===== config.mk =====
export PLATFORM = ihp-sg13g2
export DESIGN_NAME = mem_access_unit_flat
export DESIGN_NICKNAME = d
export VERILOG_FILES = /design/src/rtl/mem_access_unit_if.sv /design/src/rtl/mem_access_unit.sv /design/src/flat_wrapper.sv
export SDC_FILE = /design/constraint.sdc
export NUM_CORES = 1
export LEC_CHECK = 0
export BUFFER_PORTS_ARGS = -buffer_cell sg13g2_buf_4
export CAP_MARGIN = 10
export CORE_ASPECT_RATIO = 1.2
export CORE_MARGIN = 20
export CORE_UTILIZATION = 46
export DETAILED_ROUTE_END_ITERATION = 6
export PLACE_DENSITY = 0.81
export SYNTH_ARGS = -nofsm -noshare
export SYNTH_HDL_FRONTEND = slang
export SYNTH_SLANG_ARGS = --single-unit
export TNS_END_PERCENT = 30

===== constraint.sdc =====
create_clock -name clk -period 1.15 [get_ports clk]
set_input_delay 0.23 -clock clk [delete_from_list [all_inputs] [get_ports clk]]
set_output_delay 0.23 -clock clk [all_outputs]
set_load 0.1 [all_outputs]

===== src/rtl/mem_access_unit_if.sv =====
// mem_access_unit_if -- bundle of the decode-side request, memory-side and write-back
// signals of the memory access unit.
//
// Signal summary:
//   ld_req, st_req      decoded load / store present
//   addr, st_data       data-memory address and store operand
//   ld_dst              destination register code of the load
//   mem_req, mem_we     memory request and write strobe
//   mem_addr, mem_wdata registered memory address and write data
//   mem_rdata, mem_ack  memory read data and completion
//   load_data, load_en, load_dst  register-file write-back
//   stall               holds fetch/decode and the PC
//   err                 sticky timeout flag
//
// Modports: slave = the unit itself, master = pipeline/memory side driving it.
interface mem_access_unit_if;
    logic       ld_req;
    logic       st_req;
    logic [7:0] addr;
    logic [7:0] st_data;
    logic [3:0] ld_dst;
    logic       mem_req;
    logic       mem_we;
    logic [7:0] mem_addr;
    logic [7:0] mem_wdata;
    logic [7:0] mem_rdata;
    logic       mem_ack;
    logic [7:0] load_data;
    logic       load_en;
    logic [3:0] load_dst;
    logic       stall;
    logic       err;

    modport slave (
        input  ld_req, st_req, addr, st_data, ld_dst, mem_rdata, mem_ack,
        output mem_req, mem_we, mem_addr, mem_wdata, load_data, load_en, load_dst, stall, err
    );

    modport master (
        output ld_req, st_req, addr, st_data, ld_dst, mem_rdata, mem_ack,
        input  mem_req, mem_we, mem_addr, mem_wdata, load_data, load_en, load_dst, stall, err
    );
endinterface


===== src/rtl/mem_access_unit.sv =====
// mem_access_unit -- sequences one load or store at a time against a data memory with a
// request/acknowledge handshake, writes load results back to the register file and stalls
// the front end while a transaction is outstanding.
//
// Ports:
//   clk     input   system clock, all state changes on posedge
//   start   input   asynchronous active-high reset
//   io_bus  slave   request, memory and write-back signals (see mem_access_unit_if)
//
// Optional feature: define MEM_ACCESS_TIMEOUT_EN to abort a memory wait after 15 cycles
// without acknowledge and raise the sticky err flag. Without it the unit waits forever
// and err is tied low.
module mem_access_unit (
    input  logic                     clk,
    input  logic                     start,
    mem_access_unit_if.slave         io_bus
);

    localparam logic [1:0] ST_IDLE    = 2'd0;
    localparam logic [1:0] ST_RD_WAIT = 2'd1;
    localparam logic [1:0] ST_WR_WAIT = 2'd2;
    localparam logic [1:0] ST_RD_DONE = 2'd3;

    logic [1:0] r_state;
    logic [1:0] w_state_next;
    logic [7:0] r_mem_addr;
    logic [7:0] r_mem_wdata;
    logic [7:0] r_load_data;
    logic [3:0] r_load_dst;
    logic       w_waiting;
    logic       w_accept;
    logic       w_timeout;

    assign w_waiting = (r_state == ST_RD_WAIT) || (r_state == ST_WR_WAIT);
    assign w_accept  = (r_state == ST_IDLE) && (io_bus.st_req || io_bus.ld_req);

`ifdef MEM_ACCESS_TIMEOUT_EN
    logic [3:0] r_tmo_cnt;
    logic       r_err;

    // Fires on the 15th consecutive unacknowledged wait cycle; the counter reaches 15 at
    // the same edge the state is forced out of the wait.
    assign w_timeout = w_waiting && !io_bus.mem_ack && (r_tmo_cnt == 4'd14);

    always_ff @(posedge clk or posedge start) begin
        if (start) begin
            r_tmo_cnt <= 4'd0;
            r_err     <= 1'b0;
        end else begin
            // Waits are only entered from IDLE, so clearing there clears on entry.
            if (r_state == ST_IDLE) begin
                r_tmo_cnt <= 4'd0;
            end else if (w_waiting && !io_bus.mem_ack) begin
                r_tmo_cnt <= r_tmo_cnt + 4'd1;
            end
            if (w_timeout) begin
                r_err <= 1'b1;
            end
        end
    end

    assign io_bus.err = r_err;
`else
    assign w_timeout  = 1'b0;
    assign io_bus.err = 1'b0;
`endif

    always_comb begin
        w_state_next = r_state;
        case (r_state)
            ST_IDLE: begin
                // Store wins; a concurrent load is still held by the stalled requester.
                if (io_bus.st_req) begin
                    w_state_next = ST_WR_WAIT;
                end else if (io_bus.ld_req) begin
                    w_state_next = ST_RD_WAIT;
                end
            end
            ST_RD_WAIT: begin
                if (io_bus.mem_ack || w_timeout) begin
                    w_state_next = ST_RD_DONE;
                end
            end
            ST_WR_WAIT: begin
                if (io_bus.mem_ack || w_timeout) begin
                    w_state_next = ST_IDLE;
                end
            end
            ST_RD_DONE: w_state_next = ST_IDLE;
            default:    w_state_next = ST_IDLE;
        endcase
    end

    always_ff @(posedge clk or posedge start) begin
        if (start) begin
            r_state <= ST_IDLE;
        end else begin
            r_state <= w_state_next;
        end
    end

    always_ff @(posedge clk or posedge start) begin
        if (start) begin
            r_mem_addr  <= 8'h00;
            r_mem_wdata <= 8'h00;
            r_load_data <= 8'h00;
            r_load_dst  <= 4'h0;
        end else begin
            if (w_accept) begin
                r_mem_addr <= io_bus.addr;
                r_load_dst <= io_bus.ld_dst;
                if (io_bus.st_req) begin
                    r_mem_wdata <= io_bus.st_data;
                end
            end
            if (r_state == ST_RD_WAIT) begin
                if (io_bus.mem_ack) begin
                    r_load_data <= io_bus.mem_rdata;
                end else if (w_timeout) begin
                    r_load_data <= 8'h00;
                end
            end
        end
    end

    // Decoded straight from the state register so the async reset drops them at once.
    assign io_bus.mem_req   = w_waiting;
    assign io_bus.mem_we    = (r_state == ST_WR_WAIT);
    assign io_bus.load_en   = (r_state == ST_RD_DONE);
    assign io_bus.mem_addr  = r_mem_addr;
    assign io_bus.mem_wdata = r_mem_wdata;
    assign io_bus.load_data = r_load_data;
    assign io_bus.load_dst  = r_load_dst;

    // Store release happens in the ack cycle itself, hence the combinational mem_ack term.
    assign io_bus.stall = w_accept
                        || (r_state == ST_RD_WAIT)
                        || ((r_state == ST_WR_WAIT) && !io_bus.mem_ack);

endmodule

===== src/flat_wrapper.sv =====
// flat-port wrapper written by rule: the top's interface ports become plain ports
module mem_access_unit_flat 
  (clk, start, io_bus_ld_req, io_bus_st_req, io_bus_addr, io_bus_st_data, io_bus_ld_dst, io_bus_mem_rdata, io_bus_mem_ack, io_bus_mem_req, io_bus_mem_we, io_bus_mem_addr, io_bus_mem_wdata, io_bus_load_data, io_bus_load_en, io_bus_load_dst, io_bus_stall, io_bus_err);
  mem_access_unit_if io_bus_i ();
  input  logic clk;
  input  logic start;
  input wire logic [$bits(io_bus_i.ld_req)-1:0] io_bus_ld_req;
  input wire logic [$bits(io_bus_i.st_req)-1:0] io_bus_st_req;
  input wire logic [$bits(io_bus_i.addr)-1:0] io_bus_addr;
  input wire logic [$bits(io_bus_i.st_data)-1:0] io_bus_st_data;
  input wire logic [$bits(io_bus_i.ld_dst)-1:0] io_bus_ld_dst;
  input wire logic [$bits(io_bus_i.mem_rdata)-1:0] io_bus_mem_rdata;
  input wire logic [$bits(io_bus_i.mem_ack)-1:0] io_bus_mem_ack;
  output wire logic [$bits(io_bus_i.mem_req)-1:0] io_bus_mem_req;
  output wire logic [$bits(io_bus_i.mem_we)-1:0] io_bus_mem_we;
  output wire logic [$bits(io_bus_i.mem_addr)-1:0] io_bus_mem_addr;
  output wire logic [$bits(io_bus_i.mem_wdata)-1:0] io_bus_mem_wdata;
  output wire logic [$bits(io_bus_i.load_data)-1:0] io_bus_load_data;
  output wire logic [$bits(io_bus_i.load_en)-1:0] io_bus_load_en;
  output wire logic [$bits(io_bus_i.load_dst)-1:0] io_bus_load_dst;
  output wire logic [$bits(io_bus_i.stall)-1:0] io_bus_stall;
  output wire logic [$bits(io_bus_i.err)-1:0] io_bus_err;
  assign io_bus_i.ld_req = io_bus_ld_req;
  assign io_bus_i.st_req = io_bus_st_req;
  assign io_bus_i.addr = io_bus_addr;
  assign io_bus_i.st_data = io_bus_st_data;
  assign io_bus_i.ld_dst = io_bus_ld_dst;
  assign io_bus_i.mem_rdata = io_bus_mem_rdata;
  assign io_bus_i.mem_ack = io_bus_mem_ack;
  assign io_bus_mem_req = io_bus_i.mem_req;
  assign io_bus_mem_we = io_bus_i.mem_we;
  assign io_bus_mem_addr = io_bus_i.mem_addr;
  assign io_bus_mem_wdata = io_bus_i.mem_wdata;
  assign io_bus_load_data = io_bus_i.load_data;
  assign io_bus_load_en = io_bus_i.load_en;
  assign io_bus_load_dst = io_bus_i.load_dst;
  assign io_bus_stall = io_bus_i.stall;
  assign io_bus_err = io_bus_i.err;
  mem_access_unit u_core (.clk(clk), .start(start), .io_bus(io_bus_i));
endmodule

Word-level counts from Yosys, hierarchy flattened
Index checks and enable logic that the tools add are counted.
{"block": "totals", "out_inout_bits": 33, "inputBits": 33, "regBits": 30}
{"block": "classes", "n_reduce_logical": 11, "n_mux": 6, "n_eq_ne": 6}
{"op": "2-to-1 mux 2 bit", "count": 4}
{"op": "2-to-1 mux 8 bit", "count": 1}
{"op": "case mux 2 bit (4 select lines)", "count": 1}
{"op": "equality test 2 bit, second input constant", "count": 2}
{"op": "logical OR 1 bit", "count": 4}
{"op": "inequality test 2 bit, second input constant", "count": 2}
{"op": "AND reduction 2 bit", "count": 2}
{"op": "inequality test 3 bit, second input constant", "count": 1}
{"op": "AND reduction 3 bit", "count": 1}
{"op": "equality test 2 x 1 -> 1 bit, second input constant", "count": 1}
{"op": "logical AND 1 bit", "count": 2}
{"op": "logical NOT 2 bit", "count": 1}
{"op": "logical NOT 1 bit", "count": 1}

Logic depth before layout (Yosys ltp)
{"block": "logic_depth", "ltp_word": 4, "mapped_depth": 4, "depth_no_buf": 3}

Worst setup path before layout
No wires, ideal clock.
{"block": "synth_timing", "kind": "flip-flop to output port", "start": "register u_core.r_state[0]", "end": "output port io_bus_stall", "stages_incl_launch_ff": 3, "arrival_ns": 0.967, "n_path_buf": 0, "path_slack_ns": -0.047, "required_time_ns": 0.920, "cell_sequence": "dfrbpq_1 -> or2_1 -> a22oi_1"}
{"block": "synth_between", "elab_chain_len": 4, "word_cells_on_any_way": 7, "cone_classes": "eq/ne (2); reduce/logical (5)"}
{"item": "from (decl)", "line_no": "mem_access_unit.sv:24", "source": "logic [1:0] r_state;"}
{"item": "from (signal assigned)", "line_no": "mem_access_unit.sv:98", "source": "r_state <= w_state_next;"}
{"item": "logical NOT 2 bit", "line_no": "mem_access_unit.sv:35", "source": "assign w_accept = (r_state == ST_IDLE) && (io_bus.st_req || io_bus.ld_req);"}
{"item": "logical AND 1 bit", "line_no": "mem_access_unit.sv:35"}
{"item": "logical OR 1 bit", "line_no": "mem_access_unit.sv:137", "source": "|| (r_state == ST_RD_WAIT)"}
{"item": "logical OR 1 bit (*)", "line_no": "mem_access_unit.sv:138", "source": "|| ((r_state == ST_WR_WAIT) && !io_bus.mem_ack);"}
{"item": "to (decl)", "line_no": "flat_wrapper.sv:21", "source": "output wire logic [$bits(io_bus_i.stall)-1:0] io_bus_stall;"}
Mark *: on every way between the ends. The rest lies on a longest branch, timed or not.

Worst setup path in the final report
{"block": "layout_timing", "start": "register u_core.r_state[1]", "end": "register u_core.r_mem_addr[5] (netlist: u_core.io_bus.mem_addr[5])"}
{"block": "layout_between", "elab_chain_len": 2}
{"item": "logical NOT 2 bit", "line_no": "mem_access_unit.sv:35"}
{"item": "logical AND 1 bit", "line_no": "mem_access_unit.sv:35"}
{"item": "to (signal assigned)", "line_no": "mem_access_unit.sv:110", "source": "r_mem_addr <= io_bus.addr;"}
{"item": "to (decl)", "line_no": "mem_access_unit.sv:26", "source": "logic [7:0] r_mem_addr;"}
No other way between the ends.
A chain may end at the register's enable or synchronous reset.

==> results.py <==
metrics = {
    "global_route": {
        "grt_max_degree": 9,
        "antenna_found_initial": 0,
        "grt_pass1_wl_um": 7130,
        "grt.total_usage_pct": 5.83,
        "grt_pass1_vias": 898,
        "gr-total-overflow": 0,
    },
    "die": {
        "tap_cells": 0,
        "core_mm2": 0.00448,
        "die_area_mm2": 0.0119,
        "die_w_um": 103,
        "die_y_um": 115,
        "start_util_pct": 48.7,
        "row_count": 19,
        "ios": 66,
    },
    "clock_tree": {
        "cts-root-buf": "buf_4",
        "cts_inserted_buffers": 9,
        "cts_tree": "built",
        "cts_resized": 0,
        "cts.path.max_buffers": 2,
        "clock_latency_ns": 0.21,
        "clkSinkCount": 30,
        "clkTransAtPathRegs_ns": 0.03,
        "hold_buffers": 0,
        "ctsHtreeMaxLevel": 3,
        "postCtsSetupBuffers": 0,
    },
    "layout": {
        "final_cell_mix": "73 x buf_4, 28 x mux2_1, 28 x dfrbpq_1",
        "stdcell_count": 159,
        "fin_area_mm2": 0.00329,
        "syn_to_final_growth_pct": 50.5,
        "layout-drive-gt1-share_pct": 50.3,
        "mostFrequentLayoutCell": "buf_4",
        "n_antenna_cell": 0,
        "fin_nets": 188,
    },
    "worst_setup_path": {
        "critPathKind": "flip-flop to flip-flop",
        "cp-start-kind": "flip-flop",
        "critPathMaxFanout": 8,
        "crit_path_end_kind": "flip-flop",
        "arrival_ns": 1.15,
        "critical_path.max_stage_delay_ns": 0.23,
        "path_cells": "nor2_2 > nor2b_2 > buf_2 > mux2_1",
        "crit_family": "simple AND/OR/NAND/NOR gates",
        "critPathBufInv": 1,
        "slowest_stage": "nor2b_2",
        "crit_required_ns": 1.23,
    },
    "synth": {
        "synth.distinct_cells": 18,
        "synthSimpleGateAreaFrac_pct": 4.65,
        "syn_nets": 111,
        "synth-seq-cells": 30,
        "synth_comb_area_leader": "multiplexers",
        "synthCells": 78,
        "synth_compound_area_share_pct": 1.58,
        "avgSynthCellArea_um2": 28.0,
        "synthesis.area_mm2": 0.00218,
        "yosys_warnings": 1,
        "muxShareOfSynthArea_pct": 23.3,
        "ys_seq_area_share_pct": 67.3,
        "synthXorXnorAreaFrac_pct": 0.664,
    },
    "placed_design": {
        "port_buffers": 64,
        "numPlacedInstances": 144,
        "hpwl_um": 4100,
        "place.gp.congestion": 0.536,
        "placed_area_mm2": 0.00312,
    },
    "timing": {
        "rsz0062_at_grt": "false",
        "max_freq_mhz": 935,
        "setup_viol": 0,
        "hold_viol": 0,
        "drv_slew": 0,
        "min_period_over_period_pct": 93.0,
        "tightest_slew_ns": 0.431,
        "slew_headroom_pct": 82.8,
        "drv_fanout": 0,
        "skew_ns": 0.00536,
        "finalCriticalPeriod_ns": 1.07,
    },
    "pwr": {
        "p_sw_mw": 2.72,
        "vdd_drop_max_v": 0.00514,
        "clkPwrFrac_pct": 9.3,
        "intPower_mw": 3.42,
        "pwr-share-seq_pct": 37.6,
        "comb_power_share_pct": 53.0,
        "power.density_mw_per_mm2": 1870,
        "p_leak_nw": 107,
        "switching_share_pct": 44.3,
    },
    "drt": {
        "vias": 802,
        "remaining_drc_errors": 0,
        "via_per_inst": 5.04,
        "ant_nets": 0,
        "drt_pre_antenna_iters": 4,
        "route.detailed.wl_per_inst_um": 29.6,
        "drt_iter0_drc": 39,
        "finalWirelength_um": 4710,
    },
    "flow_run": {
        "drv_cap": 0,
    },
    "worst_hold_path": {
        "min_path_type": "input pin to flip-flop",
    },
    "outcome": {
        "status": "completed",
    },
}
-- per-stage QoR --
stage	TNS (ns)	hold WS [ns]	worst slack (ns)	power (mW)	util [%]
floorplan	-0.0207	0.281	-0.0207	4.72	-
global placement	0	0.299	0.116	5.56	69.6
detailed placement	0	0.312	0.0789	5.61	69.6
CTS	0	0.189	0.0694	6.19	73.4
global route	0	0.186	0.0126	6.34	73.4
finish	0	0.195	0.0810	6.14	73.4
-- final cells by class --
class	instances	area (µm²)
fill	183	1190
inverter	2	10.9
sequential	30	1470
multi-input combinational	42	659
clock inverter	2	10.9
tie	1	7.26
clock buffer	13	160
timing repair buffer	69	967
-- synth_stat cells --
| master | instances | area share (%) |
|---|---|---|
| or2_1 | 1 | 0.42 |
| inv_1 | 2 | 0.50 |
| nand2_2 | 1 | 0.50 |
| nor2b_2 | 1 | 0.58 |
| dfrbpq_1 | 30 | 67 |
| xor2_1 | 1 | 0.66 |
| buf_1 | 2 | 0.66 |
| mux2_1 | 28 | 23 |
| tielo | 1 | 0.33 |
| nor2_2 | 2 | 1.0 |
| a21oi_1 | 1 | 0.42 |
| a22oi_1 | 1 | 0.50 |
| nand3b_1 | 1 | 0.58 |
| a221oi_1 | 1 | 0.66 |
| buf_8 | 1 | 1.1 |
| nor2b_1 | 2 | 0.83 |
| and2_1 | 1 | 0.42 |
| nor2_1 | 1 | 0.33 |
-- worst reg2reg max path: cells and delay by family, from the launching register on --
kind	cells	stage delay, ns
AND/OR/NAND/NOR	2	0.35
flip-flops	1	0.22
buffers and inverters	1	0.19
multiplexers	1	0.19
-- power by group through the flow --
| stage | logic [mW] | registers [mW] | clock network [mW] |
|---|---|---|---|
| 2_1_floorplan | 0.776 | 3.94 | 0 |
| 3_5_place_dp | 3.27 | 2.34 | 0 |
| 3_3_place_gp | 3.24 | 2.32 | 0 |
| 5_1_grt | 3.35 | 2.36 | 0.630 |
| 4_1_cts | 3.28 | 2.32 | 0.586 |
| 6_report | 3.26 | 2.31 | 0.573 |
-- cells by family after synthesis --
kind of cell | Yosys count
flip-flops | 30
AND/OR/NAND/NOR | 10
XOR/XNOR | 1
multiplexers | 28
AO/OA/AOI/OAI | 3
buffers and inverters | 5
other | 1
-- metal layers --
layer,GRT usage (%),vias up,wire length (µm)
Metal1,-,453,-
Metal2,16.0,341,2750
Metal3,8.29,8,1910
Metal4,0,0,47
Metal5,0,-,0
-- flip-flops by register name (all words and copies together) (netlist names) --
name                     cells
u_core.io_bus.mem_wdata      8
u_core.r_state               2
u_core.io_bus.load_dst       4
u_core.io_bus.load_data      8
u_core.io_bus.mem_addr       8
-- path summary, 6_finish.rpt --
| kind | start | endpoint | slack [ns] | cells past startpoint |
|---|---|---|---|---|
| max in group asynchronous | start | u_core.io_bus.mem_addr[6] | 0.53 | 3 |
| worst min-delay path | io_bus_mem_ack | u_core.r_state[1] | 0.20 | 2 |
| min in group asynchronous | start | u_core.io_bus.mem_addr[2] | 0.32 | 2 |
| worst max-delay path | u_core.r_state[1] | u_core.io_bus.mem_addr[5] | 0.08 | 4 |
| worst min register to register | u_core.io_bus.load_data[4] | u_core.io_bus.load_data[4] | 0.32 | 1 |
| worst max register to register | u_core.r_state[1] | u_core.io_bus.mem_addr[5] | 0.08 | 4 |
Note: power is estimated with default switching activity, not from simulation.
